File: config.mk
export PLATFORM = ihp-sg13g2
export DESIGN_NAME = fir_mac_sequencer
export DESIGN_NICKNAME = d
export VERILOG_FILES = /design/src/rtl/fir_mac_sequencer.sv
export SDC_FILE = /design/constraint.sdc
export NUM_CORES = 1
export LEC_CHECK = 0
export ABC_AREA = 1
export BUFFER_PORTS_ARGS = -buffer_cell sg13g2_buf_2
export CAP_MARGIN = 20
export CORE_MARGIN = 24
export CORE_UTILIZATION = 45
export CTS_CLUSTER_DIAMETER = 120
export CTS_CLUSTER_SIZE = 4
export DETAILED_ROUTE_END_ITERATION = 6
export MAX_ROUTING_LAYER = Metal4
export PLACE_DENSITY_LB_ADDON = 0.15
export SKIP_CTS_REPAIR_TIMING = 1
export SLEW_MARGIN = 20
export SYNTH_ARGS = -nofsm -noshare
export SYNTH_HDL_FRONTEND = slang
export SYNTH_SLANG_ARGS = --single-unit
File: constraint.sdc
create_clock -name clk -period 6.5 [get_ports clk]
set_input_delay 0.325 -clock clk [delete_from_list [all_inputs] [get_ports clk]]
set_output_delay 0.325 -clock clk [all_outputs]
set_load 0.05 [all_outputs]
File: src/rtl/fir_mac_sequencer.sv
// Time-multiplexed FIR: a single signed MAC walks NTAPS taps per accepted sample.
// Holds the sample delay line and a coefficient file that can be written while idle.
module fir_mac_sequencer #(
   parameter int unsigned NTAPS = 4,
   parameter int unsigned DW    = 16,
   parameter int unsigned CW    = 16,
   parameter int unsigned AW    = 2,
   parameter int unsigned OW    = DW + CW + AW
) (
   input  logic                 clk,
   input  logic                 rst_n,
   input  logic                 s_valid,
   output logic                 s_ready,
   input  logic signed [DW-1:0] s_data,
   output logic                 m_valid,
   input  logic                 m_ready,
   output logic signed [OW-1:0] m_data,
   input  logic                 coef_we,
   input  logic [AW-1:0]        coef_addr,
   input  logic signed [CW-1:0] coef_wdata,
   output logic                 busy
);

   typedef enum logic [1:0] {StIdle, StMac, StOut} state_e;

   state_e                state_q, state_d;
   logic signed [DW-1:0]  x_q [NTAPS];
   logic signed [CW-1:0]  h_q [NTAPS];
   logic signed [OW-1:0]  acc_q;
   logic signed [OW-1:0]  m_data_q;
   logic                  m_valid_q;
   logic [AW-1:0]         idx_q;

   logic                  accept;
   logic                  last_tap;
   logic                  addr_ok;
   logic                  coef_wr;
   logic signed [DW+CW-1:0] prod;
   logic signed [OW-1:0]  sum;

   assign last_tap = (idx_q == AW'(NTAPS - 1));
   assign addr_ok  = (32'(coef_addr) < NTAPS);
   // Writes are only honoured in IDLE; anything else is dropped.
   assign coef_wr  = coef_we && (state_q == StIdle) && addr_ok;

   // Full-precision signed product, sign-extended into the accumulator width.
   assign prod = x_q[idx_q] * h_q[idx_q];
   assign sum  = acc_q + OW'(prod);

   assign m_valid = m_valid_q;
   assign m_data  = m_data_q;

   always_ff @(posedge clk or negedge rst_n) begin
      if (!rst_n) begin
         state_q <= StIdle;
      end else begin
         state_q <= state_d;
      end
   end

   always_comb begin
      state_d = state_q;
      s_ready = 1'b0;
      busy    = 1'b0;
      accept  = 1'b0;
      unique case (state_q)
         StIdle: begin
            s_ready = 1'b1;
            if (s_valid) begin
               accept  = 1'b1;
               state_d = StMac;
            end
         end
         StMac: begin
            busy = 1'b1;
            if (last_tap) begin
               state_d = StOut;
            end
         end
         StOut: begin
            busy = 1'b1;
            if (m_valid_q && m_ready) begin
               state_d = StIdle;
            end
         end
         default: state_d = StIdle;
      endcase
   end

   // Delay line: x_q[0] is the newest sample.
   always_ff @(posedge clk or negedge rst_n) begin
      if (!rst_n) begin
         for (int k = 0; k < NTAPS; k++) begin
            x_q[k] <= '0;
         end
      end else if (accept) begin
         x_q[0] <= s_data;
         for (int k = 1; k < NTAPS; k++) begin
            x_q[k] <= x_q[k-1];
         end
      end
   end

   always_ff @(posedge clk or negedge rst_n) begin
      if (!rst_n) begin
         for (int k = 0; k < NTAPS; k++) begin
            h_q[k] <= CW'(k + 1);
         end
      end else if (coef_wr) begin
         h_q[coef_addr] <= coef_wdata;
      end
   end

   always_ff @(posedge clk or negedge rst_n) begin
      if (!rst_n) begin
         acc_q     <= '0;
         idx_q     <= '0;
         m_data_q  <= '0;
         m_valid_q <= 1'b0;
      end else begin
         if (accept) begin
            acc_q <= '0;
            idx_q <= '0;
         end
         if (state_q == StMac) begin
            acc_q <= sum;
            idx_q <= last_tap ? '0 : idx_q + 1'b1;
            if (last_tap) begin
               m_data_q  <= sum;
               m_valid_q <= 1'b1;
            end
         end
         if ((state_q == StOut) && m_valid_q && m_ready) begin
            m_valid_q <= 1'b0;
         end
      end
   end

endmodule
==> metrics.md, run 1 <==
| Metric | Value |
|---|---|
| Status | `finished clean` |
| DR vias | `19200` |
| Total track usage | `between 10% and 20%` |
| Hold Path Depth | `2` |
| Antenna-violating nets left | `0` |
| Worst hold path class | `input port to register` |
| Worst-margin pin slew | `0.552 ns` |
| Total grt overflow | `0` |
| # clock sinks | `between 200 and 250` |
| # rows | `a little under 80` |
| Simple-gate portion of the synthesized area | `about 28%` |
| FF-to-FF setup slack | `1.37 ns` |
| Vias per cell | `5.82` |
| Num tapcells | `0` |
| Sequential element share of the synthesized area | `25.3%` |
| Grt Metal2 use | `20.4%` |
| Worst R2R Start | `idx_q[0]` |
| Netlist cell types | `34` |
| Xor/xnor cell area share of the yosys netlist | `23.9%` |
| Die span in y | `342 µm` |
| GR peak layer | `Metal2` |
| Reg2Reg Depth | `slightly below 50` |
| Wirelength per Cell | `23.2 µm` |
| #FFs+latches synth | `201` |
| GRT Metal3 Usage | `14.3%` |
| CP startpoint kind | `register` |
| Multiplexer share of the synthesized area | `less than 1%` |
| Unrepaired setup endpoints after global routing | `no` |
| Synth area leader | `dfrbpq_1` |
| Count leader, synth | `nand2_1` |
| Vias in the first global route | `19700` |
| Kind of critical path | `register to register` |
| Crit path time final | `about 5 ns` |
| Layout cell share with drive strength beyond 1 | `~7.5%` |
| Footprint of the multi-input gates | `approximately 26000 µm²` |
| Worst setup path endpoint | `acc_q[33]` |
| Rel. slew slack | `78.0%` |
| Critical Path RT | `6.68 ns` |
| Avg Inst Size Synth | `12.4 µm²` |
| Max clock buf depth | `3` |
| CTS buffer count | `60` |
| H-tree lvl count | `3` |
| Compound-Gate Fraction of Synth Area | `13.8%` |
| Most frequent cells after synthesis | `nand2_1, xnor2_1, xor2_1, nor2_1, o21ai_1` |
| Worst R2R End | `acc_q[33]` |
| CP arrival | `roughly 5.3 ns` |
| Metal4 GRT Util | `0.217%` |
| Fmax | `0.195 GHz` |
| Largest family of logic cells by synthesized area | `simple AND/OR/NAND/NOR gates` |
| DRC violations left | `0` |
| Crit. End Element | `register` |
| NumNets Final | `about 3300` |
| Crit-path max cell delay | `0.21 ns` |
| Top FF cell, synth | `dfrbpq_1` |
| I/O Buffers | `75` |
| Die area | `approximately 120000 µm²` |
| Final Hold Vio Count | `0` |
| Top cell by count, worst path | `nand2_2` |
| Max-fanout violation count | `0` |
| Initial antenna violation count | `1` |
| Max-Cap Viols | `0` |
| Area Growth Syn to Fin | `7.59%` |
| Routed WL | `76700 µm` |
| Die width | `between 300 and 400 µm` |
| Hpwl dp | `approximately 64000 µm` |
| Area contributors post-synth | `dfrbpq_1, xnor2_1, xor2_1` |
| 1st-iter DRT viols | `835` |
| CTS tree | `built` |
| Post-Syn Instances | `around 3100` |
| Final Skew | `0.0212 ns` |
| Reg clk slew, reported paths | `0.02 ns` |
| Core area | `85500 µm²` |
| Largest net degree at the start of global routing | `9` |
| Fin Setup TNS | `0 ns` |
| Warnings from Yosys | `1` |
| Syn_nets | `3174` |
| Final GP Congestion | `0.595` |
| Root Buffer | `buf_16` |
| Clk Latency, worst-skew pair | `~0.3 ns` |
| Setup crit start | `idx_q[0]` |
| Tcrit/Tclk final | `79.0%` |
| Mapped Area | `a little under 40000 µm²` |
| Final Max Tran Viols | `0` |
| Max Fanout on Critical Path | `8` |
| Initial Utilization | `45.5%` |
| Critical Path Slowest Stage Cell | `dfrbpq_1` |
| Synth top area share | `25.3%` |
| Fillcell total | `5246` |
| Min-delay src | `coef_wdata[1]` |
| Detailed Routing Iterations Pass 1 | `5` |
| Ports | `between 70 and 80` |
| Register Area | `9850 µm²` |
| Antenna cells | `0` |
| First-pass GRT wire length | `123000 µm` |
| Final setup violation count | `0` |
[flip-flops by register name (all words and copies together), names as in the netlist]
name,flops
m_valid,1
x_q,64
acc_q,34
idx_q,2
h_q,64
state_q,2
m_data,34
[cells by family after synthesis]
logic type,Yosys count
simple gates,1353
compound gates,552
buf+inv,379
mux,9
flops,201
xor+xnor,641
[critical path: cells and delay by family (launching register included)]
| family | cells | cell delay [ns] |
|---|---|---|
| buffers and inverters | 4 | 0.70 |
| AOI/OAI and AO/OA | 2 | 0.26 |
| and+or+nand+nor | 36 | 2.75 |
| DFF | 1 | 0.21 |
| xor gates and xnor gates | 7 | 1.09 |
[metrics by stage]
stage	area, µm²	cells	hold WS (ns)	setup WS, ns	utilization (%)
final	41800	3300	0.199	1.37	48.9
after global routing	41800	3300	0.112	0.706	48.9
after CTS	41800	3300	0.116	1.31	48.9
after detailed placement	38900	3233	0.280	1.31	45.5
after global placement	38900	3233	0.275	1.34	45.5
after floorplan	38900	3135	0.266	2.43	-
[cells in the final DEF (no fill, tap or decap)]
| cell type | netlist | layout |
|---|---|---|
| xor2_1 | 306 | 306 |
| o21ai_1 | 229 | 229 |
| nand3_1 | 101 | 101 |
| nor2b_2 | 3 | 3 |
| nand4_1 | 4 | 4 |
| nor2b_1 | 131 | 131 |
| nor2_1 | 305 | 305 |
| buf_1 | 63 | 164 |
| inv_2 | 14 | 15 |
| and2_1 | 80 | 80 |
| mux2_1 | 9 | 9 |
| a21o_1 | 79 | 79 |
| inv_4 | 5 | 5 |
| or2_1 | 9 | 9 |
| nor4_1 | 1 | 1 |
| nor3_1 | 2 | 2 |
| buf_2 | 19 | 75 |
| a21oi_1 | 209 | 209 |
| a22oi_1 | 28 | 28 |
| nand2b_2 | 8 | 8 |
| nand2_2 | 55 | 55 |
| xnor2_1 | 335 | 335 |
| inv_1 | 217 | 218 |
| a221oi_1 | 2 | 2 |
| nor2_2 | 13 | 13 |
| buf_16 | 4 | 65 |
| inv_8 | 2 | 2 |
| dfrbpq_1 | 201 | 201 |
| a21oi_2 | 5 | 5 |
| nand2_1 | 547 | 547 |
| nand2b_1 | 91 | 91 |
| nand3b_1 | 3 | 3 |
[layer usage]
metal   routed length, µm  share of wire (%)
Metal3              34800                 45
Metal4               2150                2.8
Metal5                  0                  0
Metal2              39800                 52
[how the worst min path moves through the flow]
stage | to | slack (ns)
2_1_floorplan | h_q[34] | 0.27
3_3_place_gp | x_q[1] | 0.28
3_5_place_dp | m_data[27] | 0.28
4_1_cts | h_q[2] | 0.12
5_1_grt | x_q[56] | 0.11
6_report | h_q[33] | 0.20
[area by class of cell]
cell class	instances	share of cell area (%)
clock buffer	65	7.05
clock inverter	2	0.0304
inverter	238	3.28
multi-input combinational	2555	61.6
sequential	201	23.5
timing repair buffer	239	4.47
Power of run 1 is left out: the tool's default activity adds up to more than one toggle a clock period on the data nets, which glitch-free logic cannot reach.
==> run 2: changes to the inputs <==
==> constraint.sdc (replaced) <==
create_clock -name clk -period 4.31 [get_ports clk]
set_input_delay 0.2155 -clock clk [delete_from_list [all_inputs] [get_ports clk]]
set_output_delay 0.2155 -clock clk [all_outputs]
set_load 0.05 [all_outputs]
==> run 2 against run 1 <==
The run now ends with setup timing unresolved. Count of clock-buffer cells in the layout unchanged. Non-clock buffer count up 869. Critical path depth is 2 lower. Sequential share of layout area decreased by 3.7 points. Routed wire length up 9.7%. First-iteration DRC count is 8.1% higher. Register-to-register slack worse by 1.6 ns. Critical endpoint unchanged.
==> metrics.md, run 2 (synthesized netlist as in run 1, its figures left out) <==
| Metric | Value |
|---|---|
| Die width | `342 µm (unchanged)` |
| Footprint of the multi-input gates | `26200 µm² (was 25800 µm²)` |
| # rows | `77 (unchanged)` |
| Max Fanout on Critical Path | `8 (unchanged)` |
| Worst hold path class | `input port to register (unchanged)` |
| CTS buffer count | `60 (unchanged)` |
| Die span in y | `342 µm (unchanged)` |
| Buffers & Inverters on Critical Path | `5 (was 4)` |
| Routed length on Metal2 | `45600 µm (was 39800 µm)` |
| Total grt overflow | `0 (unchanged)` |
| Most common cell after layout, fill and taps aside | `buf_1 (was nand2_1)` |
| Top Registers | `h_q x64, x_q x64 (unchanged)` |
| Die area | `117000 µm² (unchanged)` |
| First-pass GRT wire length | `135000 µm (was 123000 µm)` |
| CTS tree | `built (unchanged)` |
| Final Max Tran Viols | `0 (unchanged)` |
| Detailed Routing Iterations Pass 1 | `5 (unchanged)` |
| Register Area | `9850 µm² (about the same)` |
| Crit-path max cell delay | `0.20 ns (was 0.21 ns)` |
| Max-fanout violation count | `0 (unchanged)` |
| Vias in the first global route | `21900 (was 19700)` |
| Reg clk slew, reported paths | `0.02 ns (about the same)` |
| Critical Path Slowest Stage Cell | `dfrbpq_2 (was dfrbpq_1)` |
| Hpwl dp | `69900 µm (was 64100 µm)` |
| DR vias | `22000 (was 19200)` |
| Fmax | `0.222 GHz (was 0.195 GHz)` |
| Vias per cell | `5.27 (was 5.82)` |
| Fin Hold WS | `0.0944 ns (was 0.199 ns)` |
| H-tree lvl count | `3 (unchanged)` |
| Wirelength per Cell | `20.2 µm (was 23.2 µm)` |
| Most frequent cells in the layout | `buf_1, nand2_1, xnor2_1 (was nand2_1, xnor2_1, xor2_1)` |
| Root Buffer | `buf_16 (unchanged)` |
| Failing checks | `setup timing` |
| Status | `finished, violations left (was finished clean)` |
| Critical Path RT | `4.47 ns (was 6.68 ns)` |
| Crit. End Element | `register (unchanged)` |
| WL Metal3 | `36600 µm (was 34800 µm)` |
| I/O Buffers | `75 (unchanged)` |
| Antenna cells | `0 (unchanged)` |
| Max-Cap Viols | `0 (unchanged)` |
| Largest net degree at the start of global routing | `9 (unchanged)` |
| Num tapcells | `0 (unchanged)` |
| Total track usage | `12.8% (was 11.8%)` |
| Post-route setup slack | `-0.194 ns (was 1.37 ns)` |
| Worst-margin pin slew | `0.541 ns (was 0.552 ns)` |
| Layout cell share with drive strength beyond 1 | `11.1% (was 7.45%)` |
| Crit path time final | `4.50 ns (was 5.13 ns)` |
| Rel. slew slack | `78.4% (was 78.0%)` |
| Clk Latency, worst-skew pair | `0.29 ns (was 0.30 ns)` |
| DRC violations left | `0 (unchanged)` |
| Final Skew | `0.0103 ns (was 0.0212 ns)` |
| CP arrival | `4.67 ns (was 5.31 ns)` |
| Final setup violation count | `14 (was 0)` |
| Ports | `76 (unchanged)` |
| Initial Utilization | `45.5% (unchanged)` |
| Initial antenna violation count | `0 (was 1)` |
| Max clock buf depth | `3 (unchanged)` |
| Final GP Congestion | `0.594 (was 0.595)` |
| Core Util, Final | `57.9% (was 48.9%)` |
| Kind of critical path | `register to register (unchanged)` |
| Routed WL | `84100 µm (was 76700 µm)` |
| Fillcell total | `5054 (was 5246)` |
| Top cell by count, worst path | `nand2_2 (unchanged)` |
| # clock sinks | `201 (unchanged)` |
| 1st-iter DRT viols | `903 (was 835)` |
| NumNets Final | `4203 (was 3334)` |
| Core area | `85500 µm² (unchanged)` |
| Final Hold Vio Count | `0 (unchanged)` |
| Unrepaired setup endpoints after global routing | `yes (was no)` |
| Top delay family on crit path | `simple AND/OR/NAND/NOR gates (unchanged)` |
| Routed wl Metal4 | `1960 µm (was 2150 µm)` |
| Tcrit/Tclk final | `104% (was 79.0%)` |
| Area Growth Syn to Fin | `27.4% (was 7.59%)` |
| Antenna-violating nets left | `0 (unchanged)` |
| CP startpoint kind | `register (unchanged)` |
## run 2: cell count changes in the layout (fill, tap and decap cells not counted), moves of 16 or more
cell     delta
nand2_1    -40
a21oi_2    +19
buf_1     +747
buf_2      +59
buf_4      +16
buf_8      +46
a21oi_1    -19
nor2_2     +16
nor2_1     -16
nand2_2    +40
## run 2: path summary, 6_finish.rpt
path	cells after the start	slack [ns]	from	end
max in group asynchronous	5	3.09	rst_n	x_q[49]
max	47	-0.19	idx_q[1]	acc_q[33]
min	2	0.09	coef_wdata[1]	h_q[17]
min in group asynchronous	1	0.23	rst_n	x_q[40]
min reg2reg	2	0.28	m_data[26]	m_data[26]
max reg2reg	47	-0.19	idx_q[1]	acc_q[33]
## run 2: area by class of cell
cell class	count	share of cell area, %
repair buffers	1108	18.6
clock inverters	2	0.0256
flip-flops and latches	201	19.9
clock buffers	65	5.95
inverters	238	2.77
multi-input cells	2555	52.8
## run 2: layer usage
layer,global-route usage (%),vias to the layer above,share of wire [%]
Metal1,-,12100,-
Metal2,22.8,9592,54
Metal3,15.1,304,43
Metal4,0.0109,0,2.3
Metal5,-,-,0
## run 2: stage by stage
stage / setup slack [ns] / instance area (µm²) / cells / TNS (ns)
2_1_floorplan: 0.244 / 38900 / 3135 / 0
3_3_place_gp: -0.254 / 45300 / 4021 / -2.56
3_5_place_dp: -0.329 / 45300 / 4021 / -3.50
4_1_cts: -0.355 / 48300 / 4088 / -4.26
5_1_grt: -0.651 / 49500 / 4169 / -10.36
6_report: -0.194 / 49500 / 4169 / -1.50
Power of run 2 is left out for the same reason.
==> run 3: changes to the inputs <==
==> constraint.sdc (replaced) <==
create_clock -name clk -period 5.5 [get_ports clk]
set_input_delay 0.275 -clock clk [delete_from_list [all_inputs] [get_ports clk]]
set_output_delay 0.275 -clock clk [all_outputs]
set_load 0.05 [all_outputs]
==> run 3 against run 2 <==
The flow now finishes without violations. Utilization is 8.9 points lower. Sequential share of layout area rose by 3.6 points. Design area fell by 15%. First-iteration DRC count down 13%. Cell count fell by 21%. Hold slack gained 0.048 ns. Count of clock-buffer cells in the layout unchanged. Maximum frequency shrank 10%. Critical path depth shrank 8. Die area is the same. Setup slack improved by 0.68 ns. Largest cell class unchanged. Highest routed layer unchanged.
==> metrics.md, run 3 (synthesized netlist as in run 1, its figures left out) <==
| Metric | Value |
|---|---|
| Max-Cap Viols | `0 (unchanged)` |
| Status | `finished clean (was finished, violations left)` |
| # clock sinks | `201 (unchanged)` |
| Final setup violation count | `0 (was 14)` |
| Max-fanout violation count | `0 (unchanged)` |
| Fin Setup TNS | `0 ns (was -1.50 ns)` |
| Antenna-violating nets left | `0 (unchanged)` |
| Crit path time final | `5.01 ns (was 4.50 ns)` |
| Routed length on Metal2 | `40000 µm (was 45600 µm)` |
| Detailed Routing Iterations Pass 1 | `5 (unchanged)` |
| Fmax | `0.200 GHz (was 0.222 GHz)` |
| Most common cell after layout, fill and taps aside | `nand2_1 (was buf_1)` |
| Tcrit/Tclk final | `91.1% (was 104%)` |
| CTS tree | `built (unchanged)` |
| H-tree lvl count | `3 (unchanged)` |
| CP arrival | `5.17 ns (was 4.67 ns)` |
| Core area | `85500 µm² (unchanged)` |
| Unrepaired setup endpoints after global routing | `no (was yes)` |
| Final Skew | `0.0201 ns (was 0.0103 ns)` |
| Num tapcells | `0 (unchanged)` |
| Total grt overflow | `0 (unchanged)` |
| Initial Utilization | `45.5% (unchanged)` |
| Final Max Tran Viols | `0 (unchanged)` |
| Register Area | `9850 µm² (about the same)` |
| Total track usage | `11.7% (was 12.8%)` |
| Crit-path max cell delay | `0.25 ns (was 0.20 ns)` |
| Clk Latency, worst-skew pair | `0.30 ns (was 0.29 ns)` |
| Top Registers | `h_q x64, x_q x64 (unchanged)` |
| Root Buffer | `buf_16 (unchanged)` |
| Max clock buf depth | `3 (unchanged)` |
| Initial antenna violation count | `0 (unchanged)` |
| Footprint of the multi-input gates | `25800 µm² (was 26200 µm²)` |
| DR vias | `19100 (was 22000)` |
| Reg clk slew, reported paths | `0.02 ns (about the same)` |
| WL Metal3 | `34800 µm (was 36600 µm)` |
| Worst hold path class | `input port to register (unchanged)` |
| Vias per cell | `5.77 (was 5.27)` |
| First-pass GRT wire length | `121000 µm (was 135000 µm)` |
| Die span in y | `342 µm (unchanged)` |
| DRC violations left | `0 (unchanged)` |
| Ports | `76 (unchanged)` |
| Largest net degree at the start of global routing | `9 (unchanged)` |
| # rows | `77 (unchanged)` |
| Antenna cells | `0 (unchanged)` |
| Die width | `342 µm (unchanged)` |
| Top cell by count, worst path | `nand2_2 (unchanged)` |
| Routed wl Metal4 | `1600 µm (was 1960 µm)` |
| I/O Buffers | `75 (unchanged)` |
| Routed WL | `76300 µm (was 84100 µm)` |
| Most frequent cells in the layout | `nand2_1, xnor2_1, xor2_1 (was buf_1, nand2_1, xnor2_1)` |
| 1st-iter DRT viols | `784 (was 903)` |
| NumNets Final | `3345 (was 4203)` |
| Area Growth Syn to Fin | `7.91% (was 27.4%)` |
| Layout cell share with drive strength beyond 1 | `7.88% (was 11.1%)` |
| Hpwl dp | `64600 µm (was 69900 µm)` |
| Rel. slew slack | `76.0% (was 78.4%)` |
| Worst-margin pin slew | `0.602 ns (was 0.541 ns)` |
| CP startpoint kind | `register (unchanged)` |
| CTS buffer count | `60 (unchanged)` |
| Final GP Congestion | `0.596 (was 0.594)` |
| Critical Path RT | `5.66 ns (was 4.47 ns)` |
| Die area | `117000 µm² (unchanged)` |
| Vias in the first global route | `19700 (was 21900)` |
| Crit. End Element | `register (unchanged)` |
| Max Fanout on Critical Path | `8 (unchanged)` |
| Kind of critical path | `register to register (unchanged)` |
| Wirelength per Cell | `23.1 µm (was 20.2 µm)` |
| Final Hold Vio Count | `0 (unchanged)` |
| Fillcell total | `5219 (was 5054)` |
| Critical Path Slowest Stage Cell | `dfrbpq_1 (was dfrbpq_2)` |
run 3: changes by cell type in the layout (fill, tap and decap cells not counted), moves of 19 or more:
| cell | delta |
|---|---|
| buf_8 | -46 |
| a21oi_1 | +19 |
| buf_2 | -51 |
| nand2_2 | -39 |
| buf_1 | -745 |
| a21oi_2 | -19 |
| nand2_1 | +39 |
run 3: path summary, 6_finish.rpt:
path | cells past startpoint | slack, ns | end | start
max in group asynchronous | 6 | 3.96 | m_data[11] | rst_n
hold / removal | 2 | 0.14 | h_q[2] | coef_wdata[2]
min in group asynchronous | 1 | 0.24 | x_q[44] | rst_n
setup reg to reg | 39 | 0.49 | acc_q[33] | idx_q[0]
hold reg to reg | 2 | 0.28 | x_q[39] | x_q[39]
setup / recovery | 39 | 0.49 | acc_q[33] | idx_q[0]
run 3: layout make-up:
type	instances	area share (%)
sequential	201	23.5
inverter	238	3.27
multi-input combinational	2555	61.5
timing repair buffer	250	4.70
clock buffer	65	7.03
clock inverter	2	0.0303
run 3: routing by layer:
metal   share of wire [%]  global-route usage, %
Metal2                 52                   19.9
Metal3                 46                   14.5
Metal4                2.1                 0.0652
Metal5                  0                      -
run 3: critical path: cells and delay by family (launching register included):
kind,cells,cell delay [ns]
compound gates,2,0.19
xor+xnor,12,2.03
buf+inv,4,0.75
flops,1,0.25
simple gates,21,1.68
run 3: stage by stage:
step	area [µm²]	hold slack, ns	utilization [%]	cells	setup slack [ns]
5_1_grt	42000	0.0558	49.1	3311	0.00503
4_1_cts	41800	0.0869	48.9	3302	0.317
6_report	42000	0.142	49.1	3311	0.489
3_3_place_gp	38900	0.278	45.5	3235	0.409
2_1_floorplan	38900	0.266	-	3135	1.43
3_5_place_dp	38900	0.282	45.5	3235	0.328
Power of run 3 is left out for the same reason.
